===== src/rtl/k_dsp_pkg.sv =====
// Shared types and default geometry for the K_DSP image pipeline.
// Used by the raster address generator (optional border outputs: K_ADDGEN_BORDER_EN).
package k_dsp_pkg;

    typedef enum logic [1:0] {
        IDLE = 2'd0,
        RUN  = 2'd1,
        DONE = 2'd2
    } k_addgen_state_t;

    localparam int K_IMG_COLS = 240;
    localparam int K_IMG_ROWS = 240;

endpackage


===== src/rtl/k_wrap_counter.sv =====
// Modulo-(MAX+1) counter: advances on inc, returns to zero on clr or after MAX.
// wrap flags the increment that rolls the count over.
module k_wrap_counter #(
    parameter int MAX = 1,
    parameter int W   = 1
) (
    input  logic         clk,
    input  logic         rst_n,
    input  logic         inc,
    input  logic         clr,
    output logic [W-1:0] count,
    output logic         wrap
);

    localparam logic [W-1:0] MAX_V = W'(MAX);

    logic [W-1:0] count_r;

    assign count = count_r;
    assign wrap  = inc & (count_r == MAX_V);

    // count register: clear has priority over increment
    always_ff @(posedge clk or negedge rst_n) begin
        if (!rst_n) begin
            count_r <= {W{1'b0}};
        end else if (clr) begin
            count_r <= {W{1'b0}};
        end else if (inc) begin
            count_r <= wrap ? {W{1'b0}} : count_r + W'(1);
        end else begin
            count_r <= count_r;
        end
    end

endmodule


===== src/rtl/k_raster_addgen.sv =====
// Row-major COLS x ROWS raster address generator with valid/ready output,
// start/abort control and line/frame markers. Border flags: K_ADDGEN_BORDER_EN.
module k_raster_addgen
    import k_dsp_pkg::*;
#(
    parameter int COLS   = K_IMG_COLS,
    parameter int ROWS   = K_IMG_ROWS,
    parameter int COL_W  = $clog2(COLS),
    parameter int ROW_W  = $clog2(ROWS),
    parameter int ADDR_W = $clog2(COLS * ROWS)
) (
    input  logic              clk,
    input  logic              rst_n,
    input  logic              start,
    input  logic              abort,
    input  logic              out_ready,
    output logic              out_valid,
    output logic [COL_W-1:0]  col,
    output logic [ROW_W-1:0]  row,
    output logic [ADDR_W-1:0] addr,
    output logic              line_last,
    output logic              frame_last,
    output logic              busy,
    output logic              done
`ifdef K_ADDGEN_BORDER_EN
    ,
    output logic              edge_top,
    output logic              edge_bottom,
    output logic              edge_left,
    output logic              edge_right
`endif
);

    localparam logic [COL_W-1:0] COL_PEN  = COL_W'(COLS - 2);
    localparam logic [ROW_W-1:0] ROW_LAST = ROW_W'(ROWS - 1);

    k_addgen_state_t state_r, state_nxt_s;

    logic              out_valid_r, busy_r, done_r;
    logic [ADDR_W-1:0] addr_r, addr_nxt_s;
    logic              line_last_r, line_last_nxt_s;
    logic              frame_last_r, frame_last_nxt_s;
    logic [COL_W-1:0]  col_s;
    logic [ROW_W-1:0]  row_s;
    logic              clr_s, adv_s, col_wrap_s, row_wrap_s;

    // abort beats a simultaneous handshake, so the beat is not counted
    assign adv_s = out_valid_r & out_ready & ~abort;
    assign clr_s = ((state_r == IDLE) & start) | ((state_r == RUN) & abort);

    k_wrap_counter #(.MAX(COLS - 1), .W(COL_W)) u_col_cnt (
        .clk   (clk),
        .rst_n (rst_n),
        .inc   (adv_s),
        .clr   (clr_s),
        .count (col_s),
        .wrap  (col_wrap_s)
    );

    k_wrap_counter #(.MAX(ROWS - 1), .W(ROW_W)) u_row_cnt (
        .clk   (clk),
        .rst_n (rst_n),
        .inc   (col_wrap_s),
        .clr   (clr_s),
        .count (row_s),
        .wrap  (row_wrap_s)
    );

    assign out_valid  = out_valid_r;
    assign busy       = busy_r;
    assign done       = done_r;
    assign col        = col_s;
    assign row        = row_s;
    assign addr       = addr_r;
    assign line_last  = line_last_r;
    assign frame_last = frame_last_r;

    // next-state logic; row_wrap_s marks acceptance of the final beat
    always_comb begin
        state_nxt_s = state_r;
        case (state_r)
            IDLE: begin
                if (start) begin
                    state_nxt_s = RUN;
                end else begin
                    state_nxt_s = IDLE;
                end
            end
            RUN: begin
                if (abort) begin
                    state_nxt_s = IDLE;
                end else if (row_wrap_s) begin
                    state_nxt_s = DONE;
                end else begin
                    state_nxt_s = RUN;
                end
            end
            DONE:    state_nxt_s = IDLE;
            default: state_nxt_s = IDLE;
        endcase
    end

    // markers describe the beat that will be presented after this edge
    always_comb begin
        addr_nxt_s       = addr_r;
        line_last_nxt_s  = line_last_r;
        frame_last_nxt_s = frame_last_r;
        if (clr_s) begin
            addr_nxt_s       = {ADDR_W{1'b0}};
            line_last_nxt_s  = 1'b0;
            frame_last_nxt_s = 1'b0;
        end else if (adv_s) begin
            addr_nxt_s       = row_wrap_s ? {ADDR_W{1'b0}} : addr_r + ADDR_W'(1);
            line_last_nxt_s  = (col_s == COL_PEN);
            frame_last_nxt_s = (col_s == COL_PEN) & (row_s == ROW_LAST);
        end else begin
            addr_nxt_s       = addr_r;
            line_last_nxt_s  = line_last_r;
            frame_last_nxt_s = frame_last_r;
        end
    end

    // state, status and beat registers
    always_ff @(posedge clk or negedge rst_n) begin
        if (!rst_n) begin
            state_r      <= IDLE;
            out_valid_r  <= 1'b0;
            busy_r       <= 1'b0;
            done_r       <= 1'b0;
            addr_r       <= {ADDR_W{1'b0}};
            line_last_r  <= 1'b0;
            frame_last_r <= 1'b0;
        end else begin
            state_r      <= state_nxt_s;
            out_valid_r  <= (state_nxt_s == RUN);
            busy_r       <= (state_nxt_s != IDLE);
            done_r       <= (state_nxt_s == DONE);
            addr_r       <= addr_nxt_s;
            line_last_r  <= line_last_nxt_s;
            frame_last_r <= frame_last_nxt_s;
        end
    end

`ifdef K_ADDGEN_BORDER_EN
    localparam logic [ROW_W-1:0] ROW_PEN = ROW_W'(ROWS - 2);

    logic edge_top_r, edge_bottom_r, edge_left_r, edge_right_r;
    logic edge_top_nxt_s, edge_bottom_nxt_s, edge_left_nxt_s, edge_right_nxt_s;

    assign edge_top    = edge_top_r;
    assign edge_bottom = edge_bottom_r;
    assign edge_left   = edge_left_r;
    assign edge_right  = edge_right_r;

    // border flags for the next presented beat, forced low while not valid
    always_comb begin
        edge_top_nxt_s    = edge_top_r;
        edge_bottom_nxt_s = edge_bottom_r;
        edge_left_nxt_s   = edge_left_r;
        edge_right_nxt_s  = edge_right_r;
        if (state_nxt_s != RUN) begin
            edge_top_nxt_s    = 1'b0;
            edge_bottom_nxt_s = 1'b0;
            edge_left_nxt_s   = 1'b0;
            edge_right_nxt_s  = 1'b0;
        end else if (state_r == IDLE) begin
            edge_top_nxt_s    = 1'b1;
            edge_bottom_nxt_s = 1'b0;
            edge_left_nxt_s   = 1'b1;
            edge_right_nxt_s  = 1'b0;
        end else if (adv_s) begin
            edge_top_nxt_s    = (row_s == {ROW_W{1'b0}}) & ~line_last_r;
            edge_bottom_nxt_s = (row_s == ROW_LAST) | (line_last_r & (row_s == ROW_PEN));
            edge_left_nxt_s   = line_last_r;
            edge_right_nxt_s  = line_last_nxt_s;
        end else begin
            edge_top_nxt_s    = edge_top_r;
            edge_bottom_nxt_s = edge_bottom_r;
            edge_left_nxt_s   = edge_left_r;
            edge_right_nxt_s  = edge_right_r;
        end
    end

    // border flag registers
    always_ff @(posedge clk or negedge rst_n) begin
        if (!rst_n) begin
            edge_top_r    <= 1'b0;
            edge_bottom_r <= 1'b0;
            edge_left_r   <= 1'b0;
            edge_right_r  <= 1'b0;
        end else begin
            edge_top_r    <= edge_top_nxt_s;
            edge_bottom_r <= edge_bottom_nxt_s;
            edge_left_r   <= edge_left_nxt_s;
            edge_right_r  <= edge_right_nxt_s;
        end
    end
`endif

endmodule


===== config.mk =====
export PLATFORM = ihp-sg13g2
export DESIGN_NAME = k_raster_addgen
export DESIGN_NICKNAME = d
export VERILOG_FILES = /design/src/rtl/k_dsp_pkg.sv /design/src/rtl/k_wrap_counter.sv /design/src/rtl/k_raster_addgen.sv
export SDC_FILE = /design/constraint.sdc
export NUM_CORES = 1
export LEC_CHECK = 0
export BUFFER_PORTS_ARGS = -buffer_cell sg13g2_buf_4
export CAP_MARGIN = 20
export CORE_MARGIN = 22
export CORE_UTILIZATION = 50
export CTS_CLUSTER_DIAMETER = 100
export DETAILED_ROUTE_END_ITERATION = 16
export GPL_TIMING_DRIVEN = 0
export PLACE_DENSITY = 0.75
export SKIP_CTS_REPAIR_TIMING = 1
export SLEW_MARGIN = 20
export SYNTH_ARGS = -nofsm -noshare
export SYNTH_HDL_FRONTEND = slang
export SYNTH_SLANG_ARGS = --single-unit

===== constraint.sdc =====
create_clock -name clk -period 4.5 [get_ports clk]
set_clock_uncertainty 0.2 [all_clocks]
set_input_delay 0.225 -clock clk [delete_from_list [all_inputs] [get_ports clk]]
set_output_delay 0.225 -clock clk [all_outputs]
set_load 0.05 [all_outputs]

==> results of run 1 <==
cell type report:
cell class,instances,area (sq um),share of cell area
Inverter,13,70.8,0.0161
Clock inverter,3,16.3,0.00372
Buffer,6,68.9,0.0157
Sequential cell,37,1810,0.413
Clock buffer,9,131,0.0297
Multi-Input combinational cell,160,1620,0.368
Timing Repair Buffer,52,675,0.154
metrics by stage:
stage          cells  area [sq um]  hold slack (ps)  setup WS [ps]  utilization
2_1_floorplan    216          3570              122           2880            -
3_3_place_gp     257          4170             92.8           2850        0.596
3_5_place_dp     268          4250              102           2710        0.608
4_1_cts          280          4390             25.4           2710        0.629
5_1_grt          280          4390             22.8           2520        0.629
6_report         280          4390             31.2           2690        0.629
worst max-delay path, delay by kind of cell, from the launching register on:
kind	cells	cell delay (ps)
compound gates	3	350
simple gates	2	610
buf+inv	2	270
flops	1	260
worst max-delay path by stage:
stage | endpoint | startpoint | slack [ps]
6_report | addr[4] | u_row_cnt.count[1] | 2690
5_1_grt | addr[4] | u_row_cnt.count[0] | 2520
4_1_cts | addr[4] | u_row_cnt.count[1] | 2710
3_5_place_dp | addr[4] | u_row_cnt.count[1] | 2710
3_3_place_gp | u_row_cnt.count[4] | abort | 2850
2_1_floorplan | addr[5] | u_row_cnt.count[0] | 2880
per-layer routing:
metal,wire [um],up-vias
Metal2,3710,793
Metal1,-,930
Metal4,55,0
Metal5,0,-
Metal3,3180,20
logic make-up (layout without fill, tap and decap cells):
kind of cell	count (synthesis)	count (layout)
xor gates and xnor gates	10	10
muxes	2	2
and+or+nand+nor	96	96
AOI/OAI and AO/OA	52	52
DFF	37	37
buffers and inverters	19	83
flip-flops by register name, summed over array words and instances (netlist names):
name and flops:
addr 16, busy 1, done 1, frame_last 1, line_last 1, out_valid 1
u_col_cnt.count 8, u_row_cnt.count 8
power groups by stage:
stage                     clock network [W]   logic, W  registers, W
after global placement                    0  0.0000623      0.000466
after floorplan                           0  0.0000269      0.000476
after detailed placement                  0  0.0000666      0.000466
final                              0.000154  0.0000663      0.000460
after global routing               0.000171  0.0000722      0.000460
after CTS                          0.000156  0.0000668      0.000460
synthesized netlist by cell type (all sizes together):
cell	number	area, sq um
nand2b	4	36.3
o21ai	20	181
or4	1	16.3
buf	6	68.9
mux2	2	36.3
and2	2	18.1
a21oi	22	205
or2	1	9.07
nand4	12	131
xor2	5	72.6
a21o	7	88.9
a221oi	1	14.5
nand3b	5	63.5
nor2	17	127
nand3	13	118
xnor2	5	72.6
dfrbpq	37	1810
nand2	19	138
nor3	4	43.5
or3	5	63.5
and4	3	43.5
nor2b	3	27.2
inv	13	70.8
a22oi	2	21.7
and3	2	25.4
nor4	5	65.3
==> key figures, run 1 <==
Finish
  – Total Nets Final: 284
  – Leading cell type in the layout, fill and taps excluded: sg13g2_buf_4
  – Area added between synthesis and finish: 23.0%
  – Fill cell total of the finished layout: 367
  – Layout cell share with drive strength beyond 1: 0.207
  – Commonest cells after routing, fill and taps aside: sg13g2_buf_4 (51), sg13g2_dfrbpq_1 (37), sg13g2_a21oi_1 (21)
  – # diodes: 0

Critical path
  – Cell breakdown of the critical path: nand4_1 -> nor4_2 -> a21oi_2 -> buf_4 -> buf_1 -> a21oi_1 -> o21ai_1
  – CP max stage delay: 340 ps
  – Destination of the worst register-to-register timing path: addr[4]
  – Register-to-register path setup slack: 2690 ps
  – Cell count of the worst reg-to-reg path: 7
  – Category of the most critical setup path: register to register
  – Kind of end point of the critical path: register
  – Critical-path cell with the highest stage delay: sg13g2_nor4_2
  – Largest fanout on the critical path: 8
  – Endpoint required time on the critical path: 4410 ps
  – Arr. time, crit path: 1720 ps
  – Launch instance of the worst register-to-register path: u_row_cnt.count[1]
  – Worst setup SP type: register

Placed design
  – Gpl congestion: between 0.5 and 0.6
  – Detailed Place HPWL: 5310 um
  – Number of buffers added on ports: 41

STA
  – Final number of max-transition violations: 0
  – Worst slew margin: 0.867
  – Pins over their fanout limit: 0
  – Period Utilization, post-route: 0.402
  – Hold violation count in the final report: 0
  – Post-layout minimum cycle time: roughly 1800 ps
  – Unrepaired setup endpoints after global routing: false
  – Setup violations, final: 0
  – Maximum clock frequency: between 500 and 600 MHz
  – Total negative slack for setup checks: 0 ps
  – Transition time at the pin with the least slew margin: 332 ps

Global routing
  – Via count of the first global-routing pass: 1,814
  – Aggregate global-route resource usage: 0.0624
  – Aggregate global routing overflow: 0
  – Most used routing layer in global routing: Metal2
  – Metal4 Usage GRT: 0
  – Global-route wire length before repair: 11,200 um
  – Metal3 usage: 0.0975
  – Pin count of the biggest net entering global routing: 9
  – Number of antenna violations at the first check in global routing: 0
  – Metal2 Use GR: 0.160

Power
  – Clock Power Share: 0.226
  – Cell Pwr Density: 155 nW/um^2
  – Total power of the final layout: 0.000681 W
  – Switching Power: 0.000130 W
  – Design internal power: between 0.0005 and 0.0006 W
  – Max IR drop VDD: approximately 2.3 mV
  – Proportion of power drawn by combinational gates: 0.097
  – Fraction of power spent switching nets: 0.191
  – Share of power burned in registers: 0.677
  – Static Leak: 187 nW

Job
  – Maximum Capacitance Violations: 0

Synthesis
  – Synthesized flop and latch total: 37
  – Multiplexer share of the synthesized area: 0.0102
  – Net count of the mapped netlist: 221
  – Synthesized-area fraction occupied by xor and xnor cells: 0.0407
  – Post-synthesis compound-gate area fraction: 0.143
  – Sequential fraction of the synthesis area: 0.508
  – Synthesized area divided by synthesized cell count: around 17 sq um
  – Combinational family with the most area after synthesis: simple AND/OR/NAND/NOR gates
  – Synth Warn #: 1
  – Number of instances in the synthesized netlist: about 220
  – Synth cell types: 33
  – Synthesized-area fraction occupied by and/or/nand/nor cells: 0.259
  – Post-Synthesis Cell Area: ~3600 sq um

Clock tree
  – Clock slew at reported path FFs: 40 ps
  – Deepest level of the CTS H-tree: 3
  – Maximum root-to-sink buffer count: 2
  – Skew-Pair Late Insertion Delay: 230 ps
  – Sinks on the clock net: 37
  – Total CTS buffers: 9
  – TritonCTS clock tree: built
  – Master cell of the clock root buffer: sg13g2_buf_4

Floorplan
  – Well-Tap Cells: 0
  – Standard-cell rows: 22
  – Die extent in y: 129 um
  – Count of boundary I/O pins: 42
  – Floorplan die area: ~17,000 sq um
  – Core Region: 6990 sq um
  – Width of the chip: 129 um
  – Effective utilization at floorplan: 0.511

Drt
  – First-pass iteration count of the detailed router: 4
  – Via count normalized by instance count: 6.23
  – Post-detailed-route count of antenna-violating nets: 0
  – DRT iter0 DRCs: 57
  – Remaining routing DRC violations: 0
  – Vias after detailed routing: 1,743
  – Detail-routed net length per standard cell: 24.8 um
  – Drt total wl: 6940 um

Hold path
  – Critical hold path startpoint: start
  – Worst Hold Endpoint: busy
  – Class of the tightest hold or removal check: input port to register
  – Worst hold path depth: 3

Status
  – Run status: finished, final reports clean
(Power assumes the default switching activity.)
==> inputs of run 2 (changes only) <==
--- a/config.mk
+++ b/config.mk
@@ -12,7 +12,7 @@
 export CTS_CLUSTER_DIAMETER = 100
 export DETAILED_ROUTE_END_ITERATION = 16
 export GPL_TIMING_DRIVEN = 0
-export PLACE_DENSITY = 0.75
+export PLACE_DENSITY = 0.78
 export SKIP_CTS_REPAIR_TIMING = 1
 export SLEW_MARGIN = 20
 export SYNTH_ARGS = -nofsm -noshare
==> constraint.sdc (replaced) <==
create_clock -name clk -period 1.63 [get_ports clk]
set_clock_uncertainty 0.2 [all_clocks]
set_input_delay 0.0815 -clock clk [delete_from_list [all_inputs] [get_ports clk]]
set_output_delay 0.0815 -clock clk [all_outputs]
set_load 0.05 [all_outputs]
==> run 2 against run 1 <==
Sequential power increased to 2.8 times the previous value. Routed wire length increased by 5.5%. Die area unchanged. Register-to-register slack got worse by 2700 ps. Critical path depth unchanged. Maximum frequency increased by 13%. Hold slack got worse by 29 ps. Sequential cell count unchanged. Via count increased by 2.2%. Clock power increased to 2.7 times the previous value.
==> key figures, run 2 (same netlist as run 1, synthesis figures left out) <==
Status
  – Run status: finished, final reports clean

Floorplan
  – Width of the chip: between 100 and 150 um
  – Floorplan die area: 16,500 sq um
  – Standard-cell rows: 22
  – Count of boundary I/O pins: 42
  – Die extent in y: 129 um
  – Well-Tap Cells: 0
  – Effective utilization at floorplan: 0.511
  – Core Region: 6990 sq um

Placed design
  – Cell Count Post-Placement: around 270
  – Gpl congestion: 0.494
  – Detailed Place HPWL: 5390 um
  – Area of placed instances: around 4200 sq um
  – Post-Place Setup Slack: -134 ps
  – Number of buffers added on ports: 41

Critical path
  – Arr. time, crit path: roughly 1500 ps
  – Register-to-register path setup slack: 30 ps
  – Category of the most critical setup path: register to register
  – Cell breakdown of the critical path: nand4_1 -> nor4_2 -> a21oi_2 -> buf_4 -> buf_2 -> a21oi_1 -> o21ai_1
  – Kind of end point of the critical path: register
  – Largest fanout on the critical path: 8
  – Critical-path cell with the highest stage delay: sg13g2_nor4_2
  – Worst setup SP type: register
  – CP max stage delay: 270 ps
  – Endpoint required time on the critical path: 1530 ps

Global routing
  – Pin count of the biggest net entering global routing: 9
  – Number of antenna violations at the first check in global routing: 0
  – Global-route wire length before repair: 11,200 um
  – Via count of the first global-routing pass: about 1,800
  – Aggregate global-route resource usage: 0.0630
  – Aggregate global routing overflow: 0

Clock tree
  – Total CTS buffers: 9
  – Skew-Pair Late Insertion Delay: 220 ps
  – Sinks on the clock net: 37
  – TritonCTS clock tree: built
  – Maximum root-to-sink buffer count: 2
  – Master cell of the clock root buffer: sg13g2_buf_4
  – Deepest level of the CTS H-tree: 3
  – Clock slew at reported path FFs: 40 ps

Finish
  – Fill cell total of the finished layout: 366
  – Layout cell share with drive strength beyond 1: 0.240
  – Total Nets Final: 296
  – Area added between synthesis and finish: 27.2%
  – Commonest cells after routing, fill and taps aside: sg13g2_buf_4 (51), sg13g2_dfrbpq_1 (33), sg13g2_a21oi_1 (20), sg13g2_o21ai_1 (20), sg13g2_nand2_1 (18)
  – Leading cell type in the layout, fill and taps excluded: sg13g2_buf_4
  – Layout Cells excl Fill: ~290
  – Final instance area: 4540 sq um
  – Largest register FFs: 16
  – # diodes: 0

STA
  – Pins over their fanout limit: 0
  – Post-layout minimum cycle time: 1600 ps
  – Final number of max-transition violations: 0
  – Transition time at the pin with the least slew margin: 279 ps
  – Minimum setup slack in the final design: approximately 35 ps
  – Period Utilization, post-route: 0.979
  – Worst slew margin: 0.889
  – Setup violations, final: 0
  – Maximum clock frequency: 627 MHz
  – Hold violation count in the final report: 0

Drt
  – Routed length on Metal2: 4030 um
  – DRT iter0 DRCs: slightly below 100
  – Metal4 Routed Length: about 120 um
  – Metal3 wirelength from detailed routing: about 3200 um
  – Via count normalized by instance count: 6.10
  – Max layer used: Metal4
  – Drt total wl: 7320 um
  – Vias after detailed routing: 1,782
  – Remaining routing DRC violations: 0
  – Post-detailed-route count of antenna-violating nets: 0
  – Detail-routed net length per standard cell: 25.1 um
  – First-pass iteration count of the detailed router: 4

Power
  – Cell Pwr Density: about 410 nW/um^2
  – Static Leak: 177 nW
  – Max IR drop VDD: 6.52 mV

Hold path
  – Class of the tightest hold or removal check: input port to register

Job
  – Maximum Capacitance Violations: 0
[run 2: cell types whose count changed in the layout (fill, tap and decap cells not counted), sizes merged]
| cell | delta |
|---|---|
| buf | +8 |
| dlygate4sd3 | +4 |
[run 2: critical path: cells and delay by family, from the launching register on]
| family | cells | cell delay (ps) |
|---|---|---|
| simple gates | 2 | 510 |
| compound gates | 3 | 310 |
| flops | 1 | 240 |
| buf+inv | 2 | 220 |
[run 2: per-layer routing]
metal	up-vias	GRT usage
Metal4	0	0
Metal2	807	0.163
Metal3	26	0.0973
Metal1	949	-
Metal5	-	0
[run 2: final timing paths]
path,from,endpoint,cells past startpoint
worst max-delay path,u_row_cnt.count[3],addr[4],7
worst max register to register,u_row_cnt.count[3],addr[4],7
min in group asynchronous,rst_n,u_col_cnt.count[7],3
worst min-delay path,abort,u_row_cnt.count[4],4
max in group asynchronous,rst_n,addr[11],5
worst min register to register,done,busy,1
[run 2: layout make-up]
cell class                 count  area [sq um]  area share
sequential                    37          1820       0.401
multi-input combinational    160          1630       0.358
timing repair buffer          64           807       0.178
clock buffer                   9           131      0.0288
buffer                         6          70.8      0.0156
inverter                      13          70.8      0.0156
clock inverter                 3          16.3     0.00359
[run 2: metrics by stage]
step | utilization | hold WS [ps] | total power, W | TNS (ps)
6_report | 0.650 | 2.33 | 0.00188 | 0
5_1_grt | 0.650 | 6.05 | 0.00194 | -50.2
4_1_cts | 0.629 | -121 | 0.00188 | -1310
3_5_place_dp | 0.608 | 108 | 0.00147 | -1060
3_3_place_gp | 0.596 | 92.2 | 0.00146 | 0
2_1_floorplan | - | -21.5 | 0.00139 | 0
[run 2: where the power goes]
part	total (W)	switching [W]	internal, W
sequential	0.00127	0.0000203	0.00125
clock	0.000414	0.000206	0.000208
combinational	0.000196	0.000124	0.0000716
==> inputs of run 3 (changes only) <==
--- a/config.mk
+++ b/config.mk
@@ -5,7 +5,7 @@
 export SDC_FILE = /design/constraint.sdc
 export NUM_CORES = 1
 export LEC_CHECK = 0
-export BUFFER_PORTS_ARGS = -buffer_cell sg13g2_buf_4
+export BUFFER_PORTS_ARGS = -buffer_cell sg13g2_buf_2
 export CAP_MARGIN = 20
 export CORE_MARGIN = 22
 export CORE_UTILIZATION = 50
==> run 3 against run 2 <==
Critical endpoint unchanged. Count of clock-buffer cells in the layout did not move. Critical path depth rose by 1. Design area fell by 4.8%. Register-to-register slack improved by 20 ps. Largest cell class unchanged. Global-route usage fell by 0.20 points. Maximum frequency rose by 1.1%. Sequential cell count did not move. Highest routed layer unchanged. Critical path type unchanged. Utilization fell by 3.1 points. Combinational power fell by 6%.
==> key figures, run 3 (same netlist as run 1, synthesis figures left out) <==
Status
  – Run status: finished, final reports clean

Placed design
  – Area of placed instances: 4020 sq um
  – Gpl congestion: about 0.49
  – Detailed Place HPWL: 5370 um
  – Number of buffers added on ports: 41

Power
  – Max IR drop VDD: 5.08 mV
  – Static Leak: roughly 190 nW
  – Cell Pwr Density: 433 nW/um^2

Drt
  – Via count normalized by instance count: 6.15
  – Drt total wl: 7260 um
  – First-pass iteration count of the detailed router: 4
  – Detail-routed net length per standard cell: 24.7 um
  – Vias after detailed routing: 1,807
  – DRT iter0 DRCs: 64
  – Remaining routing DRC violations: 0
  – Post-detailed-route count of antenna-violating nets: 0

Floorplan
  – Width of the chip: 129 um
  – Core Region: 6990 sq um
  – Count of boundary I/O pins: 42
  – Effective utilization at floorplan: 0.511
  – Well-Tap Cells: 0
  – Floorplan die area: 16,500 sq um
  – Standard-cell rows: 22
  – Die extent in y: 129 um

Finish
  – Commonest cells after routing, fill and taps aside: sg13g2_buf_2 (48), sg13g2_dfrbpq_1 (33), sg13g2_a21oi_1 (21)
  – Post-layout util: 0.619
  – Leading cell type in the layout, fill and taps excluded: sg13g2_buf_2
  – Area taken by flip-flops and latches: 1820 sq um
  – Final instance area: 4330 sq um
  – Fill cell total of the finished layout: between 300 and 400
  – Largest register FFs: 16
  – Area of the multi-input gates: 1620 sq um
  – Layout cell share with drive strength beyond 1: 0.235
  – # diodes: 0
  – Total Nets Final: 298
  – Area added between synthesis and finish: 21.2%

Global routing
  – Via count of the first global-routing pass: around 1,800
  – Pin count of the biggest net entering global routing: 9
  – Global-route wire length before repair: 11,100 um
  – Aggregate global routing overflow: 0
  – Number of antenna violations at the first check in global routing: 0
  – Aggregate global-route resource usage: 0.0609

STA
  – Unrepaired setup endpoints after global routing: false
  – Post-layout minimum cycle time: 1580 ps
  – Period Utilization, post-route: 0.968
  – Worst slew margin: 0.897
  – Final number of max-transition violations: 0
  – Hold violation count in the final report: 0
  – Total negative slack for setup checks: 0 ps
  – Maximum clock frequency: 634 MHz
  – Setup violations, final: 0
  – Transition time at the pin with the least slew margin: 258 ps
  – Pins over their fanout limit: 0

Critical path
  – Category of the most critical setup path: register to register
  – Kind of end point of the critical path: register
  – Cell breakdown of the critical path: nand4_1 -> nor4_2 -> buf_2 -> a21oi_2 -> buf_4 -> buf_2 -> a21oi_1 -> o21ai_1
  – Endpoint required time on the critical path: 1530 ps
  – Arr. time, crit path: roughly 1500 ps
  – CP max stage delay: 250 ps
  – Cell count of the worst reg-to-reg path: 8
  – Critical-path cell with the highest stage delay: sg13g2_nand4_1
  – Cell type group with the largest total delay on the critical path: simple AND/OR/NAND/NOR gates
  – Destination of the worst register-to-register timing path: addr[4]
  – Register-to-register path setup slack: 50 ps
  – Worst setup SP type: register
  – Largest fanout on the critical path: 8
  – Launch instance of the worst register-to-register path: u_row_cnt.count[3]
  – Cell repeated most along the worst path: sg13g2_buf_2
  – Buf/Inv on CP: 3

Clock tree
  – Master cell of the clock root buffer: sg13g2_buf_4
  – Deepest level of the CTS H-tree: 3
  – Maximum root-to-sink buffer count: 2
  – Skew-Pair Late Insertion Delay: 220 ps
  – Clock slew at reported path FFs: 50 ps
  – Total CTS buffers: 9
  – Sinks on the clock net: 37
  – TritonCTS clock tree: built

Job
  – Maximum Capacitance Violations: 0

Hold path
  – Worst Hold Endpoint: u_col_cnt.count[5]
  – Worst hold path depth: 4
  – Class of the tightest hold or removal check: input port to register
  – Critical hold path startpoint: abort
## run 3: changes by cell type in the layout (fill, tap and decap cells not counted), sizes merged
| cell | before | now |
|---|---|---|
| buf | 75 | 77 |
## run 3: how the worst max path moves through the flow
stage,from,end,cells past startpoint
3_3_place_gp,u_row_cnt.count[0],addr[9],6
5_1_grt,u_row_cnt.count[3],addr[3],8
6_report,u_row_cnt.count[3],addr[4],8
2_1_floorplan,u_row_cnt.count[0],addr[5],6
3_5_place_dp,u_row_cnt.count[0],addr[4],7
4_1_cts,u_row_cnt.count[0],addr[4],7
## run 3: metrics by stage
step	setup slack (ps)	cells	power, W	hold WS [ps]
5_1_grt	6.20	294	0.00193	52.2
3_5_place_dp	-171	268	0.00146	95.2
6_report	51.6	294	0.00187	35.3
2_1_floorplan	6.34	216	0.00139	-21.5
4_1_cts	-188	280	0.00187	-117
3_3_place_gp	17.9	257	0.00145	88.4
## run 3: power breakdown
part           switching, W  internal, W  total (W)
clock              0.000209     0.000208   0.000417
combinational      0.000124    0.0000606   0.000184
sequential        0.0000189      0.00125    0.00127
total              0.000351      0.00152    0.00187
## run 3: cell type report
| type | instances | area share |
|---|---|---|
| Multi-Input combinational cell | 160 | 0.374 |
| Sequential cell | 37 | 0.421 |
| Clock buffer | 9 | 0.0302 |
| Inverter | 13 | 0.0164 |
| Clock inverter | 3 | 0.00377 |
| Buffer | 6 | 0.0164 |
| Timing Repair Buffer | 66 | 0.138 |
## run 3: worst register-to-register path, delay by kind of cell (launching register included)
kind                   cells  stage delay, ps
and+or+nand+nor            2             400
buffers and inverters      3             370
DFF                        1             230
AOI/OAI and AO/OA          3             260
## run 3: layer usage
layer / up-vias / global-route usage / routed length [um]
Metal1: 954 / - / -
Metal2: 831 / 0.155 / 3980
Metal3: 22 / 0.0959 / 3190
Metal4: 0 / 0 / 102
Metal5: - / 0 / 0
